## src/rtl/sb_reg_access_arbiter.sv

```systemverilog
// sb_reg_access_arbiter: round-robin arbiter and sequencer for the 157-byte
// sideband register file. Two requesters (A: AT-command handler, B: lane-init
// FSM) each issue a read or a 1-3 byte write. Writes are split into one
// s_write cycle per byte with an incrementing address. Reads are one s_read
// pulse, and the masked sb_read word comes back after READ_LAT cycles.
//
// Handshake: x_req is level-held by the requester until x_gnt. x_gnt is a
// one-cycle pulse in the IDLE cycle where the request is latched; from then on
// the requester inputs are ignored. x_done (and x_err for a rejected access)
// pulses for one cycle when the access completes, and rdata is valid with
// x_done on a read. A request still high after done is treated as a new one.
module sb_reg_access_arbiter #(
  parameter int MAX_ADDR = 156,
  parameter int READ_LAT = 1
) (
  input  logic        fsm_clk,
  input  logic        rst,
  input  logic        a_req,
  input  logic        a_wr,
  input  logic [7:0]  a_addr,
  input  logic [1:0]  a_len,
  input  logic [23:0] a_wdata,
  output logic        a_gnt,
  output logic        a_done,
  output logic        a_err,
  input  logic        b_req,
  input  logic        b_wr,
  input  logic [7:0]  b_addr,
  input  logic [1:0]  b_len,
  input  logic [23:0] b_wdata,
  output logic        b_gnt,
  output logic        b_done,
  output logic        b_err,
  output logic [23:0] rdata,
  output logic        s_read,
  output logic        s_write,
  output logic [7:0]  s_address,
  output logic [7:0]  s_data,
  input  logic [23:0] sb_read,
  output logic [2:0]  dbg_state
);

  localparam logic [2:0] IDLE    = 3'd0;
  localparam logic [2:0] WRITE   = 3'd1;
  localparam logic [2:0] RD_REQ  = 3'd2;
  localparam logic [2:0] RD_WAIT = 3'd3;
  localparam logic [2:0] DONE    = 3'd4;
  localparam logic [2:0] ERR     = 3'd5;

  localparam logic [8:0] MAX_ADDR_9 = 9'(MAX_ADDR);
  localparam logic [1:0] LAT_LAST   = 2'(READ_LAT - 1);

  logic [2:0]  state;
  logic        owner_b;
  logic [7:0]  cur_addr;
  logic [1:0]  cur_len;
  logic [23:0] cur_wdata;
  logic [1:0]  byte_idx;
  logic [1:0]  lat_cnt;
  logic        prefer_b;

  logic        pick_a;
  logic        pick_b;
  logic        sel_wr;
  logic [7:0]  sel_addr;
  logic [1:0]  sel_len;
  logic [23:0] sel_wdata;
  logic [8:0]  sel_end;
  logic        sel_legal;
  logic [23:0] rd_mask;

  // Arbitration and legality of the candidate request; only active in IDLE out of reset.
  always_comb begin
    pick_a = 1'b0;
    pick_b = 1'b0;
    if (state == IDLE && rst) begin
      pick_b = b_req && (!a_req || prefer_b);
      pick_a = a_req && !pick_b;
    end
    sel_wr    = pick_b ? b_wr    : a_wr;
    sel_addr  = pick_b ? b_addr  : a_addr;
    sel_len   = pick_b ? b_len   : a_len;
    sel_wdata = pick_b ? b_wdata : a_wdata;
    // 9-bit end address so that a run past 255 cannot wrap into range.
    sel_end   = {1'b0, sel_addr} + {7'd0, sel_len} - 9'd1;
    sel_legal = (sel_len != 2'd0) && (sel_end <= MAX_ADDR_9);
  end

  // Byte-lane mask applied to the returned read word: bytes at index >= len read as 0.
  always_comb begin
    rd_mask = 24'hFFFFFF;
    case (cur_len)
      2'd1:    rd_mask = 24'h0000FF;
      2'd2:    rd_mask = 24'h00FFFF;
      default: rd_mask = 24'hFFFFFF;
    endcase
  end

  // Access sequencer: latch on grant, step write bytes / read latency, capture read data.
  always_ff @(posedge fsm_clk or negedge rst) begin
    if (!rst) begin
      state     <= IDLE;
      owner_b   <= 1'b0;
      cur_addr  <= 8'd0;
      cur_len   <= 2'd0;
      cur_wdata <= 24'd0;
      byte_idx  <= 2'd0;
      lat_cnt   <= 2'd0;
      prefer_b  <= 1'b0;
      rdata     <= 24'd0;
    end else begin
      case (state)
        IDLE: begin
          if (pick_a || pick_b) begin
            owner_b   <= pick_b;
            prefer_b  <= pick_a;
            cur_addr  <= sel_addr;
            cur_len   <= sel_len;
            cur_wdata <= sel_wdata;
            byte_idx  <= 2'd0;
            lat_cnt   <= 2'd0;
            if (!sel_legal)  state <= ERR;
            else if (sel_wr) state <= WRITE;
            else             state <= RD_REQ;
          end
        end
        WRITE: begin
          if (byte_idx == cur_len - 2'd1) begin
            rdata <= 24'd0;
            state <= DONE;
          end else begin
            byte_idx <= byte_idx + 2'd1;
          end
        end
        RD_REQ: state <= RD_WAIT;
        RD_WAIT: begin
          if (lat_cnt == LAT_LAST) begin
            rdata <= sb_read & rd_mask;
            state <= DONE;
          end else begin
            lat_cnt <= lat_cnt + 2'd1;
          end
        end
        DONE:    state <= IDLE;
        ERR:     state <= IDLE;
        default: state <= IDLE;
      endcase
    end
  end

  // Strobes, grant and completion pulses decoded from the current state.
  always_comb begin
    a_gnt     = pick_a;
    b_gnt     = pick_b;
    a_done    = 1'b0;
    b_done    = 1'b0;
    a_err     = 1'b0;
    b_err     = 1'b0;
    s_read    = 1'b0;
    s_write   = 1'b0;
    s_address = 8'd0;
    s_data    = 8'd0;
    case (state)
      WRITE: begin
        s_write   = 1'b1;
        s_address = cur_addr + {6'd0, byte_idx};
        s_data    = 8'(cur_wdata >> {byte_idx, 3'b000});
      end
      RD_REQ: begin
        s_read    = 1'b1;
        s_address = cur_addr;
      end
      DONE: begin
        a_done = !owner_b;
        b_done = owner_b;
      end
      ERR: begin
        a_done = !owner_b;
        b_done = owner_b;
        a_err  = !owner_b;
        b_err  = owner_b;
      end
      default: ;
    endcase
  end

  assign dbg_state = state;

endmodule

```

## config.mk

```make
export PLATFORM = ihp-sg13g2
export DESIGN_NAME = sb_reg_access_arbiter
export DESIGN_NICKNAME = d
export VERILOG_FILES = /design/src/rtl/sb_reg_access_arbiter.sv
export SDC_FILE = /design/constraint.sdc
export NUM_CORES = 1
export LEC_CHECK = 0
export ABC_AREA = 1
export BUFFER_PORTS_ARGS = -buffer_cell sg13g2_buf_2
export CAP_MARGIN = 20
export CORE_AREA = 20 20 147 150
export DETAILED_ROUTE_END_ITERATION = 16
export DIE_AREA = 0 0 167 170
export PLACE_DENSITY = 0.71
export SYNTH_ARGS = -nofsm -noshare
export SYNTH_HDL_FRONTEND = slang
export SYNTH_SLANG_ARGS = --single-unit
```

## constraint.sdc

```tcl
create_clock -name fsm_clk -period 2.5 [get_ports fsm_clk]
set_input_delay 0.25 -clock fsm_clk [delete_from_list [all_inputs] [get_ports fsm_clk]]
set_output_delay 0.25 -clock fsm_clk [all_outputs]
set_load 0.005 [all_outputs]
```

==> impl_metrics.toml, run 1 <==
[setup_path]
crit_path_end_kind = "flip-flop"
crit_path_top_delay_cell = "dfrbpq_1"
critPathMaxStageDelay_ps = 250
crit_start = "dbg_state[1]$_DFFE_PN0P_"
crit_fanout = 8
cpMostUsedCell = "nand2_2"
crit_end = "dbg_state[1]$_DFFE_PN0P_"
start_kind = "flip-flop"
r2r_cells = 17
critPathRequiredTime_ps = 2700
r2r-start = "dbg_state[1]$_DFFE_PN0P_"
r2r_slack_ps = 330
worstPathArrival_ps = 2370
r2r-end = "dbg_state[1]$_DFFE_PN0P_"
crit_chain = "nor2_2 -> nand3_1 -> nor2_2 -> buf_1 -> buf_1 -> nor2_1 -> a21o_1 -> xor2_1 -> inv_1 -> nand4_1 -> nand2_1 -> nand2_2 -> nand2_2 -> nand2_2 -> nand2_2 -> nand3_1 -> a21oi_1"
path_class = "flip-flop to flip-flop"

[routing]
drcViolationCount = 0
vias = 3965
routed_via_density = 5.57
first_pass_iters = 4
wl_per_cell_um = 23.7
drt_wl_total_mm = 16.8
ant_nets = 0
drt_iter0_drc = 169

[synth]
synthFlopType = "dfrbpq_1"
synth_area_per_cell_um2 = 13.6
netlist_area_um2 = 7050
synth_nets = 618
ys_ff_latch = 67
ys_types = 26
synthCells = 520
ys_seq_area_frac = 0.465
yosys_warnings = 1

[final_layout]
fillers = 944
final_cell_mix = "148 x buf_2, 85 x inv_1, 83 x nand2_1"
drive_above_1_share = 0.260
multi_input_area_um2 = 3090
nets = 799
layout_commonest_cell = "buf_2"
ff_latch_area_um2 = 3280
antennaDiodeCount = 0
syn_to_final_growth_pct = 25.7
final_cell_area_um2 = 8870

[placed_design]
gp_congestion = 0.557
port_buffers = 148
placed_cell_area_um2 = 8400
hpwl_mm = 14.0

[global_route]
grt-ovfl-total = 0
grt_start_max_net_pins = 17
grt_pass1_vias = 4131
gr-usage-all-layers = 0.0802
grt_antenna_before_repair = 0
grt_pass1_wl_mm = 26.1

[timing]
setup_viol = 0
skew_ps = 3.00
clock.fmax_ghz = 0.461
post-route-min-period_ps = 2170
fin_crit_sh = 0.868
drv_fanout = 1
fin_setup_tns_ps = 0
final_max_slew_viol_count = 0
hold_viol = 0
rsz0062_at_grt = "no"
slew-limit-headroom = 0.844
worst_pin_slew_ps = 390

[clock_network]
cts.path.max_buffers = 2
cts-root-buf = "buf_4"
cts_tree = "built"
insertion_delay_ps = 330
cts_buffers = 17
htree_num_levels = 4
cts_hold_buf = 0
path_clk_slew_ps = 30
clkSinkCount = 67

[power_and_ir_drop]
peakVddDrop_mv = 7.78
p_leak_nw = 475
p_per_area_nw_per_um2 = 485

[floorplanning]
die_h_um = 170
chipWidth_um = 167
io_pins = 149
rows = 33
die_area_um2 = 28400
core_region_area_um2 = 15800
start_util = 0.446
tap_cells = 0

[flow_run]
drv_cap = 0

[min_path]
hold_depth = 3
hp-class = "input port to flip-flop"

[run_status]
violations = "fanout limit"
status = "finished, violations left"
==> power by group <==
part	switching, W	internal [W]
clock network	0.000313	0.000497
logic	0.000805	0.000533
registers	0.000164	0.00199
==> per-layer routing <==
layer | wire, um | up-vias | share of wire | global-route usage
Metal5 | 15 | - | 0.00089 | 0
Metal4 | 352 | 2 | 0.021 | 0.000966
Metal3 | 7610 | 77 | 0.45 | 0.129
Metal2 | 8870 | 1786 | 0.53 | 0.200
Metal1 | - | 2100 | - | -
==> Yosys cell counts (6+ instances only) <==
cell type   n  area share
nand2_1    83       0.085
o21ai_1    77       0.099
inv_1      72       0.056
dfrbpq_1   67        0.47
a21oi_1    64       0.082
nor2_1     57       0.059
buf_1      21       0.022
nand3_1    20       0.026
nand2_2     6      0.0093
nor2b_1     6      0.0077
xnor2_1     6       0.012
==> final cells by class <==
| class | instances | share of cell area |
|---|---|---|
| clock buffer | 17 | 0.0442 |
| clock inverter | 13 | 0.00798 |
| inverter | 73 | 0.0450 |
| multi-input combinational | 354 | 0.348 |
| sequential | 67 | 0.370 |
| timing repair buffer | 188 | 0.184 |
==> registers in the layout, indices dropped and copies added, names as in the netlist <==
name and flops:
byte_idx 2, cur_wdata 24, cur_len 2, prefer_b 1
lat_cnt 2, owner_b 1, rdata 24, cur_addr 8
dbg_state 3
==> repair_timing <==
item                       in CTS  in global routing
gates resized for setup         0                  0
setup buffers                   0                  1
setup endpoints to repair       0                  2
==> through the flow <==
stage	cells	hold slack [ps]	setup slack (ps)	utilization	power, W
detailed placement	681	282	198	0.531	0.00349
floorplan	520	265	711	-	0.00298
CTS	711	69.7	233	0.560	0.00431
finish	712	87.7	330	0.561	0.00430
global route	712	63.2	60.4	0.561	0.00456
global placement	681	275	292	0.531	0.00346
==> kinds of logic (layout without fill, tap and decap cells) <==
group | count (synthesis) | count (layout) | synth area share
and+or+nand+nor | 195 | 195 | 0.220
AOI/OAI and AO/OA | 148 | 148 | 0.195
xor gates and xnor gates | 11 | 11 | 0.0226
buffers and inverters | 99 | 291 | 0.0967
DFF | 67 | 67 | 0.465
==> worst max-delay path: cells and delay by family (launching register included) <==
kind                   cells  cell delay, ps
AO/OA/AOI/OAI              2             260
XOR/XNOR                   1             140
buffers and inverters      3             460
flip-flops                 1             250
AND/OR/NAND/NOR           11             930
==> worst min path at each step <==
stage | from | to | slack, ps
2_1_floorplan | lat_cnt[1]$_DFFE_PN0P_ | lat_cnt[1]$_DFFE_PN0P_ | 260
3_3_place_gp | lat_cnt[1]$_DFFE_PN0P_ | lat_cnt[1]$_DFFE_PN0P_ | 280
3_5_place_dp | rdata[23]$_DFFE_PN0P_ | rdata[23]$_DFFE_PN0P_ | 280
4_1_cts | sb_read[5] | rdata[5]$_DFFE_PN0P_ | 70
5_1_grt | sb_read[5] | rdata[5]$_DFFE_PN0P_ | 60
6_report | sb_read[5] | rdata[5]$_DFFE_PN0P_ | 90
(Power assumes the default switching activity.)
==> run 2, diff against run 1 <==
Settings changed: RECOVER_POWER set to 50.
==> impl_metrics.toml, run 2 (synthesis results as in run 1) <==
[run_status]
status = "finished, violations left"
violations = "fanout limit"

[setup_path]
crit_fanout = 8
path_class = "flip-flop to flip-flop"
r2r_slack_ps = 320
r2r_cells = 17
r2r-start = "dbg_state[1]$_DFFE_PN0P_"
critPathRequiredTime_ps = 2700
crit_path_end_kind = "flip-flop"
r2r-end = "dbg_state[1]$_DFFE_PN0P_"
start_kind = "flip-flop"
worstPathArrival_ps = 2380

[flow_run]
drv_cap = 0

[timing]
fin_setup_tns_ps = 0
fin_crit_sh = 0.873
rsz0062_at_grt = "no"
setup_viol = 0
post-route-min-period_ps = 2180
clock.fmax_ghz = 0.458
worst_pin_slew_ps = 392
hold_viol = 0
skew_ps = 3.12
drv_fanout = 1
slew-limit-headroom = 0.844
final_max_slew_viol_count = 0

[min_path]
hold_depth = 3
hp-class = "input port to flip-flop"
hold_end = "rdata[5]$_DFFE_PN0P_"
hp-start = "sb_read[5]"

[routing]
wl_metal3_mm = 7.59
vias = 3979
wl_per_cell_um = 23.6
routed_via_density = 5.59
first_pass_iters = 4
wl_metal4_um = 351
drt_wl_total_mm = 16.8
drt_iter0_drc = 207
drcViolationCount = 0
ant_nets = 0
metal2Wirelength_mm = 8.85

[clock_network]
insertion_delay_ps = 330
cts_tree = "built"
clkSinkCount = 67
cts_buffers = 17
cts-root-buf = "buf_4"
cts.path.max_buffers = 2
cts_hold_buf = 0
htree_num_levels = 4
path_clk_slew_ps = 30

[floorplanning]
die_h_um = 170
start_util = 0.446
io_pins = 149
chipWidth_um = 167
tap_cells = 0
rows = 33
die_area_um2 = 28400
core_region_area_um2 = 15800

[global_route]
grt-ovfl-total = 0
grt_start_max_net_pins = 17
grt_pass1_wl_mm = 26.1
grt_pass1_vias = 4131
gr-usage-all-layers = 0.0802
grt_antenna_before_repair = 0

[final_layout]
nets = 799
top_regs = "cur_wdata: 24 flops, rdata: 24 flops, cur_addr: 8 flops"
final_cell_mix = "122 x buf_2, 85 x inv_1, 83 x nand2_1"
antennaDiodeCount = 0
fillers = 956
drive_above_1_share = 0.223
syn_to_final_growth_pct = 25.0
layout_commonest_cell = "buf_2"

[placed_design]
gp_congestion = 0.557
hpwl_mm = 14.0
port_buffers = 148

[power_and_ir_drop]
peakVddDrop_mv = 10.5
p_per_area_nw_per_um2 = 486
p_total_w = 0.00428
p_leak_nw = 474
[run 2: worst max-delay path by stage]
stage	slack, ps	to	startpoint	cells past startpoint
6_report	320	dbg_state[1]$_DFFE_PN0P_	dbg_state[1]$_DFFE_PN0P_	17
5_1_grt	60	dbg_state[1]$_DFFE_PN0P_	dbg_state[1]$_DFFE_PN0P_	18
4_1_cts	230	dbg_state[1]$_DFFE_PN0P_	dbg_state[1]$_DFFE_PN0P_	17
3_5_place_dp	200	dbg_state[1]$_DFFE_PN0P_	rst	18
3_3_place_gp	290	dbg_state[0]$_DFFE_PN0P_	rst	18
2_1_floorplan	710	dbg_state[0]$_DFFE_PN0P_	dbg_state[1]$_DFFE_PN0P_	19
[run 2: area by class of cell]
class	count	area, um^2	area share
inverter	73	399	0.0453
clock inverter	13	70.8	0.00802
multi-input combinational	354	3090	0.350
timing repair buffer	188	1590	0.180
sequential	67	3280	0.372
clock buffer	17	392	0.0444
[run 2: worst max-delay path: stages, from the launching register on]
cell	delay, ps
dfrbpq_1	250
nor2_2	90
nand3_1	130
nor2_2	150
buf_1	190
buf_1	200
nor2_1	60
a21o_1	170
xor2_1	140
inv_1	70
nand4_1	150
nand2_1	70
nand2_2	50
nand2_2	40
nand2_2	40
nand2_2	40
nand3_1	110
a21oi_1	90
[run 2: per-stage QoR]
step | utilization | worst slack [ps] | std cells | area, um^2 | hold slack, ps
3_5_place_dp | 0.531 | 198 | 681 | 8400 | 282
4_1_cts | 0.560 | 233 | 711 | 8860 | 69.7
2_1_floorplan | - | 711 | 520 | 7050 | 265
3_3_place_gp | 0.531 | 292 | 681 | 8400 | 275
6_report | 0.558 | 318 | 712 | 8820 | 87.6
5_1_grt | 0.558 | 55.6 | 712 | 8820 | 63.2
[run 2: timing repair]
| action | in CTS | in global routing |
|---|---|---|
| gates resized for setup | 0 | 0 |
| endpoints found under the setup margin | 0 | 2 |
| setup buffers | 0 | 1 |
[run 2: metal layers]
layer	track usage	up-vias	part of all wire
Metal5	0	-	0.00089
Metal3	0.129	80	0.45
Metal2	0.200	1797	0.53
Metal1	-	2100	-
Metal4	0.000966	2	0.021
[run 2: where the power goes]
part,switching (W),internal (W),total (W)
clock,0.000313,0.000497,0.000810
combinational,0.000806,0.000518,0.00132
sequential,0.000164,0.00199,0.00215
==> run 3, diff against run 2 <==
Settings changed: CORE_AREA 20 20 147 150 to 20 20 153 143, CTS_BUF_LIST set to sg13g2_buf_8 sg13g2_buf_16, DIE_AREA 0 0 167 170 to 0 0 173 163, GPL_TIMING_DRIVEN set to 0, PLACE_DENSITY 0.71 to 0.72.
==> impl_metrics.toml, run 3 (synthesis results as in run 1) <==
[min_path]
hold_depth = 3
hp-class = "input port to flip-flop"
hp-start = "sb_read[10]"
hold_end = "rdata[10]$_DFFE_PN0P_"

[power_and_ir_drop]
p_seq_frac = 0.433
peakVddDrop_mv = 17.5
p_comb_frac = 0.290
net-switching-power_w = 0.00140
p_total_w = 0.00493
internal-power_w = 0.00353
clkPwrFrac = 0.277
sw_frac_of_total = 0.284
p_per_area_nw_per_um2 = 522
p_leak_nw = 443

[timing]
skew_ps = 8.11
clock.fmax_ghz = 0.444
setup_slack_ps = 248
final_max_slew_viol_count = 0
worst_pin_slew_ps = 357
drv_fanout = 1
fin_crit_sh = 0.901
hold_viol = 0
setup_viol = 0
post-route-min-period_ps = 2250
rsz0062_at_grt = "no"
slew-limit-headroom = 0.858

[setup_path]
crit_fanout = 8
critPathRequiredTime_ps = 2680
cpMostUsedCell = "buf_2"
worstPathArrival_ps = 2430
r2r-end = "dbg_state[0]$_DFFE_PN0P_"
crit_path_top_delay_cell = "buf_2"
start_kind = "input port"
r2r_cells = 22
crit_chain = "buf_2 -> buf_1 -> buf_2 -> nand3_1 -> buf_2 -> nor2_2 -> buf_8 -> buf_2 -> buf_16 -> buf_2 -> nand2b_2 -> o21ai_1 -> buf_8 -> xor2_1 -> nand3_1 -> nand2_1 -> xnor2_1 -> nor2_1 -> nand2_2 -> nand2_2 -> nand3_1 -> nor2_2 -> nor2b_2"
r2r_slack_ps = 260
r2r-start = "dbg_state[1]$_DFFE_PN0P_"
path_class = "input port to flip-flop"
critPathMaxStageDelay_ps = 180
crit_path_end_kind = "flip-flop"

[routing]
wl_metal3_mm = 8.09
drcViolationCount = 0
ant_nets = 0
drt_iter0_drc = 231
wl_per_cell_um = 24.7
metal2Wirelength_mm = 9.63
drt_wl_total_mm = 18.1
first_pass_iters = 4
top_layer = "Metal4"
vias = 4078
wl_metal4_um = 412
routed_via_density = 5.55

[floorplanning]
io_pins = 149
start_util = 0.454
die_area_um2 = 28200
tap_cells = 0
chipWidth_um = 173
rows = 31
die_h_um = 163
core_region_area_um2 = 15500

[clock_network]
cts.path.max_buffers = 2
htree_num_levels = 4
cts_tree = "built"
cts_buffers = 17
cts-root-buf = "buf_8"
path_clk_slew_ps = 30
insertion_delay_ps = 290
cts_hold_buf = 0
clkSinkCount = 67

[global_route]
gr-usage-all-layers = 0.0883
grt_pass1_vias = 4225
grt-ovfl-total = 0
grt_start_max_net_pins = 17
grt_pass1_wl_mm = 28.2
grt_antenna_before_repair = 0

[final_layout]
syn_to_final_growth_pct = 34.0
final_cell_mix = "128 x buf_2, 85 x inv_1, 83 x nand2_1"
top_regs = "cur_wdata: 24 flops, rdata: 24 flops, cur_addr: 8 flops"
fillers = 848
nets = 822
final_cell_area_um2 = 9450
drive_above_1_share = 0.231
antennaDiodeCount = 0
layout_commonest_cell = "buf_2"

[run_status]
violations = "fanout limit"
status = "finished, violations left"

[placed_design]
place_ws_ps = -480
gp_congestion = 0.604
port_buffers = 148
placed_cell_area_um2 = 8640
hpwl_mm = 14.9

[flow_run]
drv_cap = 0
[run 3: worst max path at each step]
stage	start	to	slack, ps
final	rst	dbg_state[0]$_DFFE_PN0P_	250
after global routing	dbg_state[0]$_DFFE_PN0P_	dbg_state[0]$_DFFE_PN0P_	30
after CTS	rst	b_gnt	1
after detailed placement	rst	dbg_state[0]$_DFFE_PN0P_	-480
after global placement	rst	dbg_state[0]$_DFFE_PN0P_	-480
after floorplan	dbg_state[1]$_DFFE_PN0P_	dbg_state[0]$_DFFE_PN0P_	710
[run 3: metrics by stage]
stage / setup TNS [ps] / std cells / utilization / hold slack (ps)
floorplan: 0 / 520 / - / 265
global placement: -4490 / 668 / 0.541 / 274
detailed placement: -5400 / 702 / 0.557 / 283
CTS: 0 / 734 / 0.611 / 110
global route: 0 / 735 / 0.609 / 107
finish: 0 / 735 / 0.609 / 126
[run 3: critical path: cells and delay by family]
family	cells	cell delay, ps
AND/OR/NAND/NOR	11	850
buffers and inverters	9	1050
XOR/XNOR	2	230
AO/OA/AOI/OAI	1	60
[run 3: metal layers]
metal   up-vias  GRT usage
Metal1     2139          -
Metal2     1865      0.219
Metal3       74      0.142
Metal4        0    0.00213
Metal5        -          0
[run 3: repair_timing]
action                     CTS  global route
pin swaps                    1             0
setup buffers                2             1
resized for setup            2             3
setup endpoints to repair    4             4
[run 3: final cells by class]
cell class	instances	area, um^2	area share
inverter	73	399	0.0422
sequential	67	3280	0.347
clock inverter	13	70.8	0.00749
buffer	26	283	0.0300
multi-input combinational	354	3090	0.327
clock buffer	17	749	0.0793
timing repair buffer	185	1570	0.167
[run 3: power by group through the flow]
stage	clock, W	combinational, W	sequential, W
2_1_floorplan	0	0.000868	0.00211
3_3_place_gp	0	0.00133	0.00214
3_5_place_dp	0	0.00143	0.00214
4_1_cts	0.00139	0.00145	0.00214
5_1_grt	0.00143	0.00161	0.00216
6_report	0.00137	0.00143	0.00213
